==> src/rtl/clock_div_pkg.sv <==
// Shared definitions for the divided-clock period meter: FSM state encoding
// and the default parameter constants used by the top level.
package clock_div_pkg;

    // Measurement FSM states; WAIT_FIRST is the post-reset / post-clear state.
    typedef enum logic [1:0] {
        ST_WAIT_FIRST = 2'd0,
        ST_MEASURE    = 2'd1,
        ST_TIMEOUT    = 2'd2
    } meas_state_t;

    // Default parameter values for clock_div_meas.
    localparam int DEF_DIV_WIDTH   = 6;
    localparam int DEF_COUNT_WIDTH = 32;
    localparam int DEF_LOCK_COUNT  = 4;
    localparam int DEF_TIMEOUT     = 1048576;

endpackage : clock_div_pkg

==> src/rtl/sync_edge_det.sv <==
// Brings the asynchronous divided clock into the clk_in domain through a
// two-flop synchronizer and flags each rising edge with a one-cycle pulse.
// The pulse is taken combinationally from the second sync stage and the
// edge-detect flop, so the consuming logic registers it on the third clk_in
// edge after div_clk is first sampled high.
module sync_edge_det (
    input  logic clk_in,
    input  logic rst,
    input  logic async_in,
    output logic edge_pulse
);

    logic [1:0] sync_r;
    logic       prev_r;

    // Two-stage metastability synchronizer.
    always_ff @(posedge clk_in or negedge rst) begin
        if (!rst) begin
            sync_r <= 2'b00;
        end else begin
            sync_r <= {sync_r[0], async_in};
        end
    end

    // Edge-detect flop holding the previous synchronized level.
    always_ff @(posedge clk_in or negedge rst) begin
        if (!rst) begin
            prev_r <= 1'b0;
        end else begin
            prev_r <= sync_r[1];
        end
    end

    assign edge_pulse = sync_r[1] & ~prev_r;

endmodule : sync_edge_det

==> src/rtl/clock_div_meas.sv <==
// Measures the period of a divided clock in clk_in cycles, decodes the
// power-of-two division factor, tracks frequency lock and flags a stalled
// source. The counter saturates at TIMEOUT, so periods of TIMEOUT cycles or
// more are never reported; the FSM drops into ST_TIMEOUT instead.
module clock_div_meas
    import clock_div_pkg::*;
#(
    parameter int DIV_WIDTH   = DEF_DIV_WIDTH,
    parameter int COUNT_WIDTH = DEF_COUNT_WIDTH,
    parameter int LOCK_COUNT  = DEF_LOCK_COUNT,
    parameter int TIMEOUT     = DEF_TIMEOUT
) (
    input  logic                   clk_in,
    input  logic                   rst,
    input  logic                   clr,
    input  logic                   div_clk,
    output logic [COUNT_WIDTH-1:0] period,
    output logic                   period_valid,
    output logic [DIV_WIDTH-1:0]   div_out,
    output logic                   div_valid,
    output logic                   locked,
    output logic                   timeout
);

    localparam int LOCK_W = $clog2(LOCK_COUNT + 1);

    localparam logic [COUNT_WIDTH-1:0] CNT_ZERO  = COUNT_WIDTH'(32'd0);
    localparam logic [COUNT_WIDTH-1:0] CNT_ONE   = COUNT_WIDTH'(32'd1);
    localparam logic [COUNT_WIDTH-1:0] CNT_LIMIT = COUNT_WIDTH'(TIMEOUT);
    localparam logic [LOCK_W-1:0]      LOCK_ZERO = LOCK_W'(32'd0);
    localparam logic [LOCK_W-1:0]      LOCK_ONE  = LOCK_W'(32'd1);
    localparam logic [LOCK_W-1:0]      LOCK_MAX  = LOCK_W'(LOCK_COUNT);
    localparam logic [DIV_WIDTH-1:0]   DIV_ZERO  = DIV_WIDTH'(32'd0);

    // Returns {valid, k}: valid when exactly one bit k >= 1 of p is set and
    // k fits the div_out range; k is forced to zero otherwise.
    function automatic logic [DIV_WIDTH:0] decode_pow2(input logic [COUNT_WIDTH-1:0] p);
        int ones;
        int pos;
        ones = 32'sd0;
        pos  = 32'sd0;
        for (int i = 32'sd0; i < COUNT_WIDTH; i++) begin
            if (p[i]) begin
                ones = ones + 32'sd1;
                pos  = i;
            end else begin
                ones = ones;
            end
        end
        if ((ones == 32'sd1) && (pos >= 32'sd1) && (pos <= ((2 ** DIV_WIDTH) - 1))) begin
            return {1'b1, DIV_WIDTH'(pos)};
        end else begin
            return {1'b0, DIV_ZERO};
        end
    endfunction

    logic                   edge_s;

    meas_state_t            state_r,        state_s;
    logic [COUNT_WIDTH-1:0] cnt_r,          cnt_s;
    logic [COUNT_WIDTH-1:0] period_r,       period_s;
    logic                   period_valid_r, period_valid_s;
    logic [DIV_WIDTH-1:0]   div_out_r,      div_out_s;
    logic                   div_valid_r,    div_valid_s;
    logic [LOCK_W-1:0]      lock_cnt_r,     lock_cnt_s;
    logic                   locked_r,       locked_s;
    logic                   timeout_r,      timeout_s;
    logic [DIV_WIDTH:0]     dec_s;

    sync_edge_det u_sync_edge_det (
        .clk_in     (clk_in),
        .rst        (rst),
        .async_in   (div_clk),
        .edge_pulse (edge_s)
    );

    // Next-state, counter, period decode and lock tracking.
    always_comb begin
        state_s        = state_r;
        cnt_s          = cnt_r;
        period_s       = period_r;
        period_valid_s = 1'b0;
        div_out_s      = div_out_r;
        div_valid_s    = div_valid_r;
        lock_cnt_s     = lock_cnt_r;
        locked_s       = locked_r;
        timeout_s      = timeout_r;
        dec_s          = decode_pow2(cnt_r);

        if (clr) begin
            // Restart wins over any coincident edge.
            state_s     = ST_WAIT_FIRST;
            cnt_s       = CNT_ZERO;
            period_s    = CNT_ZERO;
            div_out_s   = DIV_ZERO;
            div_valid_s = 1'b0;
            lock_cnt_s  = LOCK_ZERO;
            locked_s    = 1'b0;
            timeout_s   = 1'b0;
        end else begin
            case (state_r)
                ST_WAIT_FIRST: begin
                    if (edge_s) begin
                        // First edge only opens a measurement window.
                        cnt_s   = CNT_ONE;
                        state_s = ST_MEASURE;
                    end else begin
                        cnt_s = CNT_ZERO;
                    end
                end
                ST_MEASURE: begin
                    if (edge_s) begin
                        period_s       = cnt_r;
                        period_valid_s = 1'b1;
                        div_valid_s    = dec_s[DIV_WIDTH];
                        div_out_s      = dec_s[DIV_WIDTH-1:0];
                        cnt_s          = CNT_ONE;
                        // A zero lock count means no trusted previous period.
                        if (lock_cnt_r == LOCK_ZERO) begin
                            lock_cnt_s = LOCK_ONE;
                        end else if (cnt_r == period_r) begin
                            if (lock_cnt_r < LOCK_MAX) begin
                                lock_cnt_s = lock_cnt_r + LOCK_ONE;
                            end else begin
                                lock_cnt_s = lock_cnt_r;
                            end
                        end else begin
                            lock_cnt_s = LOCK_ONE;
                        end
                        locked_s = (lock_cnt_s == LOCK_MAX);
                    end else if (cnt_r >= (CNT_LIMIT - CNT_ONE)) begin
                        // Counter would reach TIMEOUT: declare the source stalled.
                        state_s     = ST_TIMEOUT;
                        cnt_s       = CNT_LIMIT;
                        timeout_s   = 1'b1;
                        locked_s    = 1'b0;
                        div_valid_s = 1'b0;
                        lock_cnt_s  = LOCK_ZERO;
                    end else begin
                        cnt_s = cnt_r + CNT_ONE;
                    end
                end
                ST_TIMEOUT: begin
                    if (edge_s) begin
                        timeout_s = 1'b0;
                        cnt_s     = CNT_ONE;
                        state_s   = ST_MEASURE;
                    end else begin
                        cnt_s = CNT_LIMIT;
                    end
                end
                default: begin
                    state_s     = ST_WAIT_FIRST;
                    cnt_s       = CNT_ZERO;
                    div_valid_s = 1'b0;
                    lock_cnt_s  = LOCK_ZERO;
                    locked_s    = 1'b0;
                    timeout_s   = 1'b0;
                end
            endcase
        end
    end

    // State, counter and output registers.
    always_ff @(posedge clk_in or negedge rst) begin
        if (!rst) begin
            state_r        <= ST_WAIT_FIRST;
            cnt_r          <= CNT_ZERO;
            period_r       <= CNT_ZERO;
            period_valid_r <= 1'b0;
            div_out_r      <= DIV_ZERO;
            div_valid_r    <= 1'b0;
            lock_cnt_r     <= LOCK_ZERO;
            locked_r       <= 1'b0;
            timeout_r      <= 1'b0;
        end else begin
            state_r        <= state_s;
            cnt_r          <= cnt_s;
            period_r       <= period_s;
            period_valid_r <= period_valid_s;
            div_out_r      <= div_out_s;
            div_valid_r    <= div_valid_s;
            lock_cnt_r     <= lock_cnt_s;
            locked_r       <= locked_s;
            timeout_r      <= timeout_s;
        end
    end

    assign period       = period_r;
    assign period_valid = period_valid_r;
    assign div_out      = div_out_r;
    assign div_valid    = div_valid_r;
    assign locked       = locked_r;
    assign timeout      = timeout_r;

endmodule : clock_div_meas

==> config.mk <==
export PLATFORM = asap7
export DESIGN_NAME = clock_div_meas
export DESIGN_NICKNAME = d
export VERILOG_FILES = /design/src/rtl/clock_div_pkg.sv /design/src/rtl/sync_edge_det.sv /design/src/rtl/clock_div_meas.sv
export SDC_FILE = /design/constraint.sdc
export NUM_CORES = 1
export LEC_CHECK = 0
export ABC_AREA = 1
export BUFFER_PORTS_ARGS = -buffer_cell BUFx4_ASAP7_75t_R
export CAP_MARGIN = 20
export CORE_UTILIZATION = 45
export CORNER = TC
export DETAILED_ROUTE_END_ITERATION = 8
export GPL_TIMING_DRIVEN = 0
export PLACE_DENSITY = 0.65
export SLEW_MARGIN = 20
export SYNTH_ARGS = -nofsm -noshare
export SYNTH_HDL_FRONTEND = slang
export SYNTH_HIERARCHICAL = 1
export SYNTH_MINIMUM_KEEP_SIZE = 0
export SYNTH_SLANG_ARGS = --single-unit
==> constraint.sdc <==
# times in ps, capacitances in fF
create_clock -name clk_in -period 1780 [get_ports clk_in]
set_input_delay 178 -clock clk_in [delete_from_list [all_inputs] [get_ports clk_in]]
set_output_delay 178 -clock clk_in [all_outputs]
set_load 2 [all_outputs]
==> results of run 1 <==
-- per-layer routing --
layer	wire length, um	vias to the layer above
M7	0	-
M3	655	167
M4	78	26
M1	-	1849
M5	19	0
M2	499	2572
M6	0	0
-- Yosys cell counts, drive strengths merged --
cell and n:
TIELO 1, DFFASRHQN 60, OR5 2, OA22 1, TIEHI 2, BUF 30
OAI22 2, OR3 7, AND4 1, AOI21 28, OR4 8, NAND2 59
OA211 5, AND3 25, OAI21 45, AND2 11, AO32 1, OR2 2
NOR3 5, XNOR2 5, OA21 6, INV 103, AND5 3, NOR2 43
AO21 13, XOR2 28, AO22 21, NAND3 9, FA 3, AO221 1
-- state kept, by name (all words and copies together), names as in the netlist --
name and count:
state_r 2, div_out 5, div_valid 1, u_sync_edge_det/sync_r 2, period 22, period_valid 1, timeout 1, lock_cnt_r 3
locked 1, cnt_r 21, u_sync_edge_det/prev_r 1
-- area by class of cell --
type / instances / area, um2 / share of cell area
well taps: 90 / 2.62 / 0.0323
tie cells: 61 / 2.67 / 0.0329
flip-flops and latches: 60 / 22.7 / 0.280
plain buffers: 30 / 2.43 / 0.0300
clock inverters: 3 / 0.219 / 0.00270
repair buffers: 44 / 4.49 / 0.0553
inverters: 103 / 4.81 / 0.0593
multi-input cells: 334 / 39.6 / 0.488
clock buffers: 13 / 1.55 / 0.0190
-- through the flow --
stage               worst slack [ps]  area [um2]  hold slack (ps)  utilization
finish                           729        81.1             47.2        0.538
floorplan                        807        72.3             46.6            -
global route                     682        81.1             47.9        0.538
global placement                 728        79.4             47.0        0.526
CTS                              720        81.1             47.2        0.538
detailed placement               721        79.4             47.7        0.526
-- power by group --
part	internal [mW]	leakage, nW	switching (mW)	total, mW
registers	0.0230	8.57	0.000674	0.0236
clock network	0.0163	2.16	0.0148	0.0312
logic	0.00381	63.7	0.00699	0.0109
-- layout by cell type, fill, tap and decap left out, types with 3 or more instances in the layout --
cell type / synthesis / final
AND2x2: 9 / 9
AND3x1: 16 / 16
AND3x4: 8 / 8
AND5x1: 3 / 3
AO21x1: 13 / 13
AO22x1: 21 / 21
AOI21x1: 28 / 28
BUFx2: 26 / 27
BUFx4: 1 / 54
BUFx6f: 3 / 3
DFFASRHQNx1: 60 / 60
FAx1: 3 / 3
INVx1: 89 / 89
INVx2: 10 / 10
INVx3: 2 / 5
NAND2x1: 49 / 49
NAND2x2: 10 / 10
NAND3x1: 7 / 7
NOR2x1: 28 / 28
NOR2x2: 15 / 15
NOR3x1: 5 / 5
OA211x2: 5 / 5
OA21x2: 6 / 6
OAI21x1: 45 / 45
OR3x1: 7 / 7
OR4x1: 8 / 8
TIEHIx1: 2 / 60
XNOR2x2: 5 / 5
XOR2x2: 28 / 28
-- worst max-delay path: cells and delay by family (launching register included) --
kind / cells / cell delay [ps]
AOI/OAI and AO/OA: 4 / 99
xor gates and xnor gates: 6 / 243
adders and majority gates: 3 / 196
buffers and inverters: 5 / 99
DFF: 1 / 85
and+or+nand+nor: 15 / 299
-- logic make-up after synthesis --
family / Yosys count / synth area share
XOR/XNOR: 33 / 0.0759
AO/OA/AOI/OAI: 123 / 0.205
adder cells (fa/ha/maj): 3 / 0.00878
other: 3 / 0.00188
AND/OR/NAND/NOR: 175 / 0.278
flip-flops: 60 / 0.326
buffers and inverters: 133 / 0.104
-- path summary, 6_finish.rpt --
check                                           from                        end  slack [ps]  cells after the start
setup / recovery                            cnt_r[0]                 div_out[2]         729                     33
hold / removal             u_sync_edge_det/sync_r[0]  u_sync_edge_det/sync_r[1]          47                      1
setup reg to reg                            cnt_r[0]                 div_out[2]         729                     33
hold reg to reg            u_sync_edge_det/sync_r[0]  u_sync_edge_det/sync_r[1]          47                      1
max in group asynchronous                        rst                 state_r[1]        1598                      1
min in group asynchronous                        rst                 period[14]         140                      1
==> key figures, run 1 <==
Yosys
  • Synthesized instance count: 530
  • Top cell type's share of synthesized area: 0.326
  • Yosys warnings: 33
  • Avg Cell Area, Syn: 0.132 um2
  • Synth area leaders: DFFASRHQNx1, OAI21x1, XOR2x2, NAND2x1, INVx1
  • Cell variety after synth: 42
  • Cell taking the most area after synthesis: DFFASRHQNx1
  • Area of the mapped netlist: about 70 um2
  • Post-synthesis sequential area ratio: 0.326
  • Flops & latches, synth: 60

Clocking
  • Sink Count: 60
  • Setup bufs post-CTS: 0
  • Num CTS Buffers: 9
  • Htree depth: 3
  • Clock Tree Root: BUFx4
  • Skew-Pair Late Insertion Delay: 62 ps
  • CTS tree: built
  • Post-cts gate resize count: 0
  • CTS Buffer Depth: 2
  • Clock-pin slew on the worst setup and hold paths: just over 20 ps
  • Cts hold-fix bufs: 0

Timing
  • Max Slew Vio Count: 0
  • FMAX: 0.951 GHz
  • Final setup vio count: 0
  • Slew @ Worst Pin: 155 ps
  • Setup TNS: 0 ps
  • Min Tclk post-route: 1051 ps
  • Relative slew slack: 0.517
  • Final hold viol count: 0
  • Worst Skew: 3.63 ps
  • RSZ-0062 raised after global routing: no
  • Period utilisation layout: 0.591

Die
  • I/O pins: 46
  • Initial Utilization: 0.462
  • Die height: 14.4 um
  • Core area: 151 um2
  • Die area: 209 um2
  • Std cell rows: 45
  • Die Width: 14.4 um

Placed design
  • PortBufs: 44
  • Dpl cells: 722
  • Post-DP HPWL: 1010 um
  • GP Congestion: roughly 0.56

Finish
  • Final-stage net count: 650
  • Post-route insts no fill: 738
  • Fraction of layout cells with a size suffix above 1: 0.306
  • Area growth syn-to-layout: 16.4%
  • Number of fillers in the final layout: 844
  • Ant. Diodes: 0

Global routing
  • GR Util M3: 0.165
  • M4 GRT Util: 0.0217
  • Grt ovf: 0
  • Vias in the first global route: 4462
  • First-pass GRT wire length: 2120 um
  • Largest net degree at the start of global routing: slightly above 60
  • M2 GRT Util: 0.176
  • GRT Max-Usage Layer: M2
  • Global Route Usage Sum: 0.0777

Worst setup path
  • Req. time, crit path: 1822 ps
  • Cell at the slowest stage of the critical path: DFFASRHQNx1
  • Crit path top cell by count: NAND2x1
  • Data arrival, critical path: 1093 ps
  • Worst-path fanout max: 6
  • Slowest stage delay, CP: 85 ps
  • CP Capture Type: flip-flop
  • Crit start category: flip-flop
  • Worst Path Class, Setup: flip-flop to flip-flop

Detailed routing
  • Vias: 4614
  • Vias/cell: roughly 6.3
  • Detail Route Antenna Nets: 0
  • DRT iter0 DRCs: 71
  • DR WL/cell: 1.70 um
  • Drc violations: 0
  • Total Wirelength: approximately 1300 um
  • Drt first pass iters: 4

Power and ir drop
  • Power Total: 0.0657 mW
  • Leakage power: 74.4 nW
  • Worst VDD drop: 311 uV
  • PwrDens: 810 nW/um2

Flow run
  • Number of max-cap violations: 0

Run status
  • Status: complete, no violations

Worst hold path
  • Worst hold path type: flip-flop to flip-flop
Power figures use the tool's default switching activity.
==> run 2: changes to the inputs <==
- clock period: 1780 -> 1015 ps (I/O delays scaled with it)
==> key figures, run 2 (synthesized netlist as in run 1, its figures left out) <==
Run status
  • Status: complete, no violations

Detailed routing
  • Detail Route Antenna Nets: 0 (unchanged)
  • Drt first pass iters: 3 (-1)
  • Vias: 4741 (+2.8%)
  • DR WL/cell: 1.70 um (about the same)
  • Total Wirelength: 1280 um (+2.2%)
  • Vias/cell: 6.28 (+0.44%)
  • DRT iter0 DRCs: 75 (+5.6%)
  • Drc violations: 0 (unchanged)

Timing
  • FMAX: 1.03 GHz (+8.3%)
  • Final setup vio count: 0 (unchanged)
  • Setup TNS: 0 ps (unchanged)
  • Slew @ Worst Pin: 156 ps (+1.80 ps)
  • Final WS setup: 44.6 ps (-684 ps)
  • Relative slew slack: 0.511 (-0.00562)
  • Min Tclk post-route: 970 ps (-81.0 ps)
  • Period utilisation layout: 0.956 (+0.365)
  • Max Slew Vio Count: 0 (unchanged)
  • Worst Skew: 4.22 ps (+0.591 ps)
  • Final hold viol count: 0 (unchanged)

Power and ir drop
  • PwrDens: 1410 nW/um2 (+75%)
  • Worst VDD drop: 540 uV (+73%)
  • Leakage power: 77.5 nW (+4.2%)

Die
  • Die area: 209 um2 (unchanged)
  • Core area: 151 um2 (unchanged)
  • Die Width: 14.4 um (unchanged)
  • Std cell rows: 45 (unchanged)
  • Initial Utilization: 0.462 (unchanged)
  • Die height: 14.4 um (unchanged)
  • I/O pins: 46 (unchanged)

Worst setup path
  • Crit start category: flip-flop
  • CP Capture Type: flip-flop
  • Cell at the slowest stage of the critical path: DFFASRHQNx1
  • Slowest stage delay, CP: 80 ps (-6 ps)
  • Req. time, crit path: 1057 ps (-765 ps)
  • Worst-path fanout max: 6 (unchanged)
  • Buffers & Inverters on Critical Path: 5 (unchanged)
  • Worst Path Class, Setup: flip-flop to flip-flop
  • Crit path top cell by count: NAND2x1
  • Worst reg2reg setup slack: 45 ps (-684 ps)
  • Top delay family on crit path: simple AND/OR/NAND/NOR gates
  • Data arrival, critical path: 1012 ps (-81 ps)

Placed design
  • Post-DP HPWL: 1010 um (unchanged)
  • GP Congestion: 0.557 (unchanged)
  • Pre-CTS WS: -44.1 ps (-765 ps)
  • PortBufs: 44 (unchanged)
  • Dpl cells: 722 (unchanged)

Worst hold path
  • Worst hold path type: input port to flip-flop

Global routing
  • Grt ovf: 0 (unchanged)
  • Vias in the first global route: 4533 (+1.6%)
  • First-pass GRT wire length: 2150 um (+1.3%)
  • Largest net degree at the start of global routing: 61 (unchanged)
  • Global Route Usage Sum: 0.0787 (+0.000964)

Clocking
  • Clock-pin slew on the worst setup and hold paths: 21 ps (about the same)
  • CTS Buffer Depth: 2 (unchanged)
  • Num CTS Buffers: 9 (unchanged)
  • Cts hold-fix bufs: 0 (unchanged)
  • Sink Count: 60 (unchanged)
  • Htree depth: 3 (unchanged)
  • CTS tree: built
  • Skew-Pair Late Insertion Delay: 62 ps (about the same)
  • Clock Tree Root: BUFx4

Finish
  • Most common cell after layout, fill and taps aside: INVx1
  • Fraction of layout cells with a size suffix above 1: 0.325 (+0.0193)
  • Finished Core Util: 0.548 (+0.00995)
  • Largest register FFs: 22 (unchanged)
  • Final-stage net count: 667 (+2.6%)
  • Ant. Diodes: 0 (unchanged)
  • Area growth syn-to-layout: 18.5%
  • Post-route insts no fill: 755 (+2.3%)
  • Most frequent cells in the layout: INVx1, DFFASRHQNx1, TIEHIx1, BUFx4, NAND2x1

Flow run
  • Number of max-cap violations: 0 (unchanged)
-- run 2: cell types whose count changed in the layout (fill, tap and decap cells not counted) --
cell	before	now
INVx2	10	11
BUFx3	0	17
INVx1	89	88
-- run 2: area by class of cell --
class / instances / area, um2
fill: 846 / 68.3
multi-input combinational: 334 / 39.6
sequential: 60 / 22.7
timing repair buffer: 61 / 5.98
inverter: 103 / 4.83
tie: 61 / 2.67
tap: 90 / 2.62
buffer: 30 / 2.43
clock buffer: 13 / 1.55
clock inverter: 3 / 0.219
-- run 2: what timing repair did --
| action | 4_1_cts | 5_1_grt |
|---|---|---|
| endpoints found under the setup margin | 6 | 6 |
| setup buffers | 9 | 8 |
| resized for setup | 1 | 0 |
| pin swaps | 7 | 5 |
-- run 2: power by group --
group          switching, mW  internal (mW)  total, mW
registers            0.00107         0.0403     0.0414
clock network         0.0261         0.0286     0.0547
logic                 0.0128        0.00783     0.0207
total                 0.0400         0.0767      0.117
-- run 2: worst register-to-register path, delay by kind of cell, from the launching register on --
kind / cells / stage delay [ps]
flip-flops: 1 / 80
XOR/XNOR: 6 / 235
adder cells (fa/ha/maj): 3 / 174
buffers and inverters: 5 / 84
AND/OR/NAND/NOR: 15 / 274
AO/OA/AOI/OAI: 4 / 104
-- run 2: path summary, 6_finish.rpt --
| check | start | endpoint | depth (start not counted) |
|---|---|---|---|
| max | cnt_r[0] | div_out[2] | 33 |
| min | div_clk | u_sync_edge_det/sync_r[0] | 1 |
| max reg2reg | cnt_r[0] | div_out[2] | 33 |
| min reg2reg | u_sync_edge_det/sync_r[0] | u_sync_edge_det/sync_r[1] | 1 |
| max in group asynchronous | rst | state_r[1] | 1 |
| min in group asynchronous | rst | period[14] | 1 |
-- run 2: per-layer routing --
metal	up-vias	track usage	wire length [um]
M1	1883	-	-
M2	2636	0.177	502
M6	0	0	0
M4	25	0.0217	85
M5	0	0.0138	19
M7	-	0	0
M3	197	0.168	674
-- run 2: per-stage QoR --
step	power [mW]	instance area (um2)	hold slack, ps
after floorplan	0.0579	72.3	46.6
after global placement	0.0615	79.4	47.0
after detailed placement	0.0617	79.4	47.7
after CTS	0.117	81.9	44.2
after global routing	0.121	82.6	41.1
final	0.117	82.6	45.7
==> run 3: changes to the inputs <==
- CELL_PAD_IN_SITES_DETAIL_PLACEMENT: unset -> 1
- CELL_PAD_IN_SITES_GLOBAL_PLACEMENT: unset -> 1
- PLACE_DENSITY: 0.65 -> 0.77
- SETUP_SLACK_MARGIN: unset -> 10.0
==> key figures, run 3 (synthesized netlist as in run 1, its figures left out) <==
Run status
  • Status: complete, no violations

Worst setup path
  • CP Capture Type: flip-flop
  • Worst Path Class, Setup: flip-flop to flip-flop
  • Data arrival, critical path: 1012 ps (about the same)
  • Worst-path fanout max: 6 (unchanged)
  • Cell at the slowest stage of the critical path: DFFASRHQNx1
  • Req. time, crit path: 1056 ps (-2 ps)
  • Crit start category: flip-flop
  • Slowest stage delay, CP: 74 ps (-6 ps)

Global routing
  • Global Route Usage Sum: 0.0836 (+0.00494)
  • Grt ovf: 0 (unchanged)
  • Largest net degree at the start of global routing: 61 (unchanged)
  • GRT Max-Usage Layer: M2
  • First-pass GRT wire length: 2280 um (+6.1%)
  • GR Util M3: 0.184 (+0.0154)
  • Vias in the first global route: 4661 (+2.8%)
  • M4 GRT Util: 0.0215 (-0.000189)
  • M2 GRT Util: 0.184 (+0.00677)

Timing
  • Final hold viol count: 0 (unchanged)
  • Slew @ Worst Pin: 151 ps (-5.20 ps)
  • Final setup vio count: 0 (unchanged)
  • Setup TNS: 0 ps (unchanged)
  • Worst Skew: 3.94 ps (-0.279 ps)
  • Period utilisation layout: 0.957 (+0.000998)
  • Relative slew slack: 0.528 (+0.0163)
  • RSZ-0062 raised after global routing: no
  • Min Tclk post-route: 971 ps (+1.01 ps)
  • Max Slew Vio Count: 0 (unchanged)
  • FMAX: 1.03 GHz (-0.10%)

Detailed routing
  • Vias: 4722 (-0.40%)
  • Detail Route Antenna Nets: 0 (unchanged)
  • DRT iter0 DRCs: 109 (+45%)
  • Total Wirelength: 1370 um (+7.1%)
  • Drt first pass iters: 3 (unchanged)
  • Drc violations: 0 (unchanged)
  • Vias/cell: 6.20 (-1.2%)
  • DR WL/cell: 1.80 um (+6.3%)

Clocking
  • CTS tree: built
  • Clock-pin slew on the worst setup and hold paths: 19 ps (-2 ps)
  • Sink Count: 60 (unchanged)
  • Cts hold-fix bufs: 0 (unchanged)
  • Clock Tree Root: BUFx4
  • Skew-Pair Late Insertion Delay: 61 ps (about the same)
  • Num CTS Buffers: 9 (unchanged)
  • CTS Buffer Depth: 2 (unchanged)
  • Htree depth: 3 (unchanged)

Die
  • Die area: 209 um2 (unchanged)
  • Std cell rows: 45 (unchanged)
  • Core area: 151 um2 (unchanged)
  • I/O pins: 46 (unchanged)
  • Die Width: 14.4 um (unchanged)
  • Die height: 14.4 um (unchanged)
  • Initial Utilization: 0.462 (unchanged)

Placed design
  • GP Congestion: 0.545 (-2.2%)
  • Dpl cells: 722 (unchanged)
  • Post-DP HPWL: 1100 um (+8.6%)
  • PortBufs: 44 (unchanged)
  • Area after DPL: 79.4 um2 (unchanged)

Finish
  • Seq. cell area: 22.7 um2 (unchanged)
  • Largest register FFs: 22 (unchanged)
  • Ant. Diodes: 0 (unchanged)
  • Multi-input gate area: 39.8 um2 (+0.44%)
  • Fraction of layout cells with a size suffix above 1: 0.337 (+0.0120)
  • Area growth syn-to-layout: 19.8%
  • Most common cell after layout, fill and taps aside: INVx1
  • Final-stage net count: 674 (+1.0%)
  • Number of fillers in the final layout: 1117 (+32%)
  • Design Area, Final: 83.5 um2 (+1.0%)
  • Most frequent cells in the layout: INVx1, DFFASRHQNx1, TIEHIx1, BUFx4, NAND2x1
  • Post-route insts no fill: 761 (+0.79%)

Power and ir drop
  • Flop pwr share: 0.347 (-0.007)
  • Leakage power: 79.2 nW (+2.2%)
  • PwrDens: 1430 nW/um2 (+1.0%)
  • Worst VDD drop: 786 uV (+46%)
  • Sw Pwr: 0.0381 mW (-4.6%)
  • Internal power: 0.0810 mW (+5.6%)
  • Combinational cell fraction of total power: 0.179 (+0.002)
  • Sw frac: 0.320 (-0.0224)
  • Clock share of power: 0.474 (+0.005)

Worst hold path
  • Worst hold path type: input port to flip-flop

Flow run
  • Number of max-cap violations: 0 (unchanged)
## run 3: changes by cell type in the layout (fill, tap and decap cells not counted)
cell | before | now
NAND2x2 | 10 | 13
NAND2x1 | 49 | 46
INVx1 | 88 | 87
BUFx2 | 27 | 28
INVx2 | 11 | 12
BUFx3 | 17 | 24
INVx3 | 5 | 2
BUFx10 | 1 | 2
## run 3: critical path, delay by kind of cell, from the launching register on
family                     cells  cell delay [ps]
AOI/OAI and AO/OA              4              102
xor gates and xnor gates       6              225
adders and majority gates      3              168
buffers and inverters          5               87
DFF                            1               74
and+or+nand+nor               15              285
## run 3: timing repair
action,4_1_cts,5_1_grt
endpoints found under the setup margin,6,6
gates cloned,0,0
setup buffers,11,13
pin swaps,10,11
gates resized for setup,2,3
## run 3: worst paths after layout
check	from	end	slack [ps]	depth (start not counted)
worst max-delay path	cnt_r[1]	div_out[3]	44	33
worst min-delay path	div_clk	u_sync_edge_det/sync_r[0]	47	1
worst max register to register	cnt_r[1]	div_out[3]	44	33
worst min register to register	u_sync_edge_det/sync_r[0]	u_sync_edge_det/sync_r[1]	48	1
max in group asynchronous	rst	state_r[0]	909	1
min in group asynchronous	rst	period[14]	63	1
## run 3: metrics by stage
| step | utilization | total power, mW | hold WS, ps | setup slack (ps) |
|---|---|---|---|---|
| 6_report | 0.553 | 0.119 | 47.5 | 43.6 |
| 3_5_place_dp | 0.526 | 0.0618 | 48.5 | -52.7 |
| 4_1_cts | 0.545 | 0.119 | 45.4 | 21.1 |
| 2_1_floorplan | - | 0.0579 | 46.6 | 41.9 |
| 5_1_grt | 0.553 | 0.123 | 41.6 | 3.47 |
| 3_3_place_gp | 0.526 | 0.0616 | 47.0 | -39.8 |
## run 3: power by group through the flow
stage	sequential [mW]	clock [mW]	combinational [mW]
2_1_floorplan	0.0425	0	0.0153
3_3_place_gp	0.0426	0	0.0189
3_5_place_dp	0.0427	0	0.0191
4_1_cts	0.0414	0.0574	0.0202
5_1_grt	0.0414	0.0592	0.0226
6_report	0.0414	0.0565	0.0214
## run 3: area by class of cell
cell class	instances	share of cell area
timing repair buffer	68	0.0789
buffer	30	0.0292
inverter	103	0.0580
tie	61	0.0320
tap	90	0.0314
sequential	60	0.272
multi-input combinational	334	0.476
clock buffer	15	0.0218
## run 3: metal layers
metal,wire length (um),vias up
M7,0,-
M6,0,0
M5,18,0
M4,96,24
M3,731,177
M2,526,2625
M1,-,1896
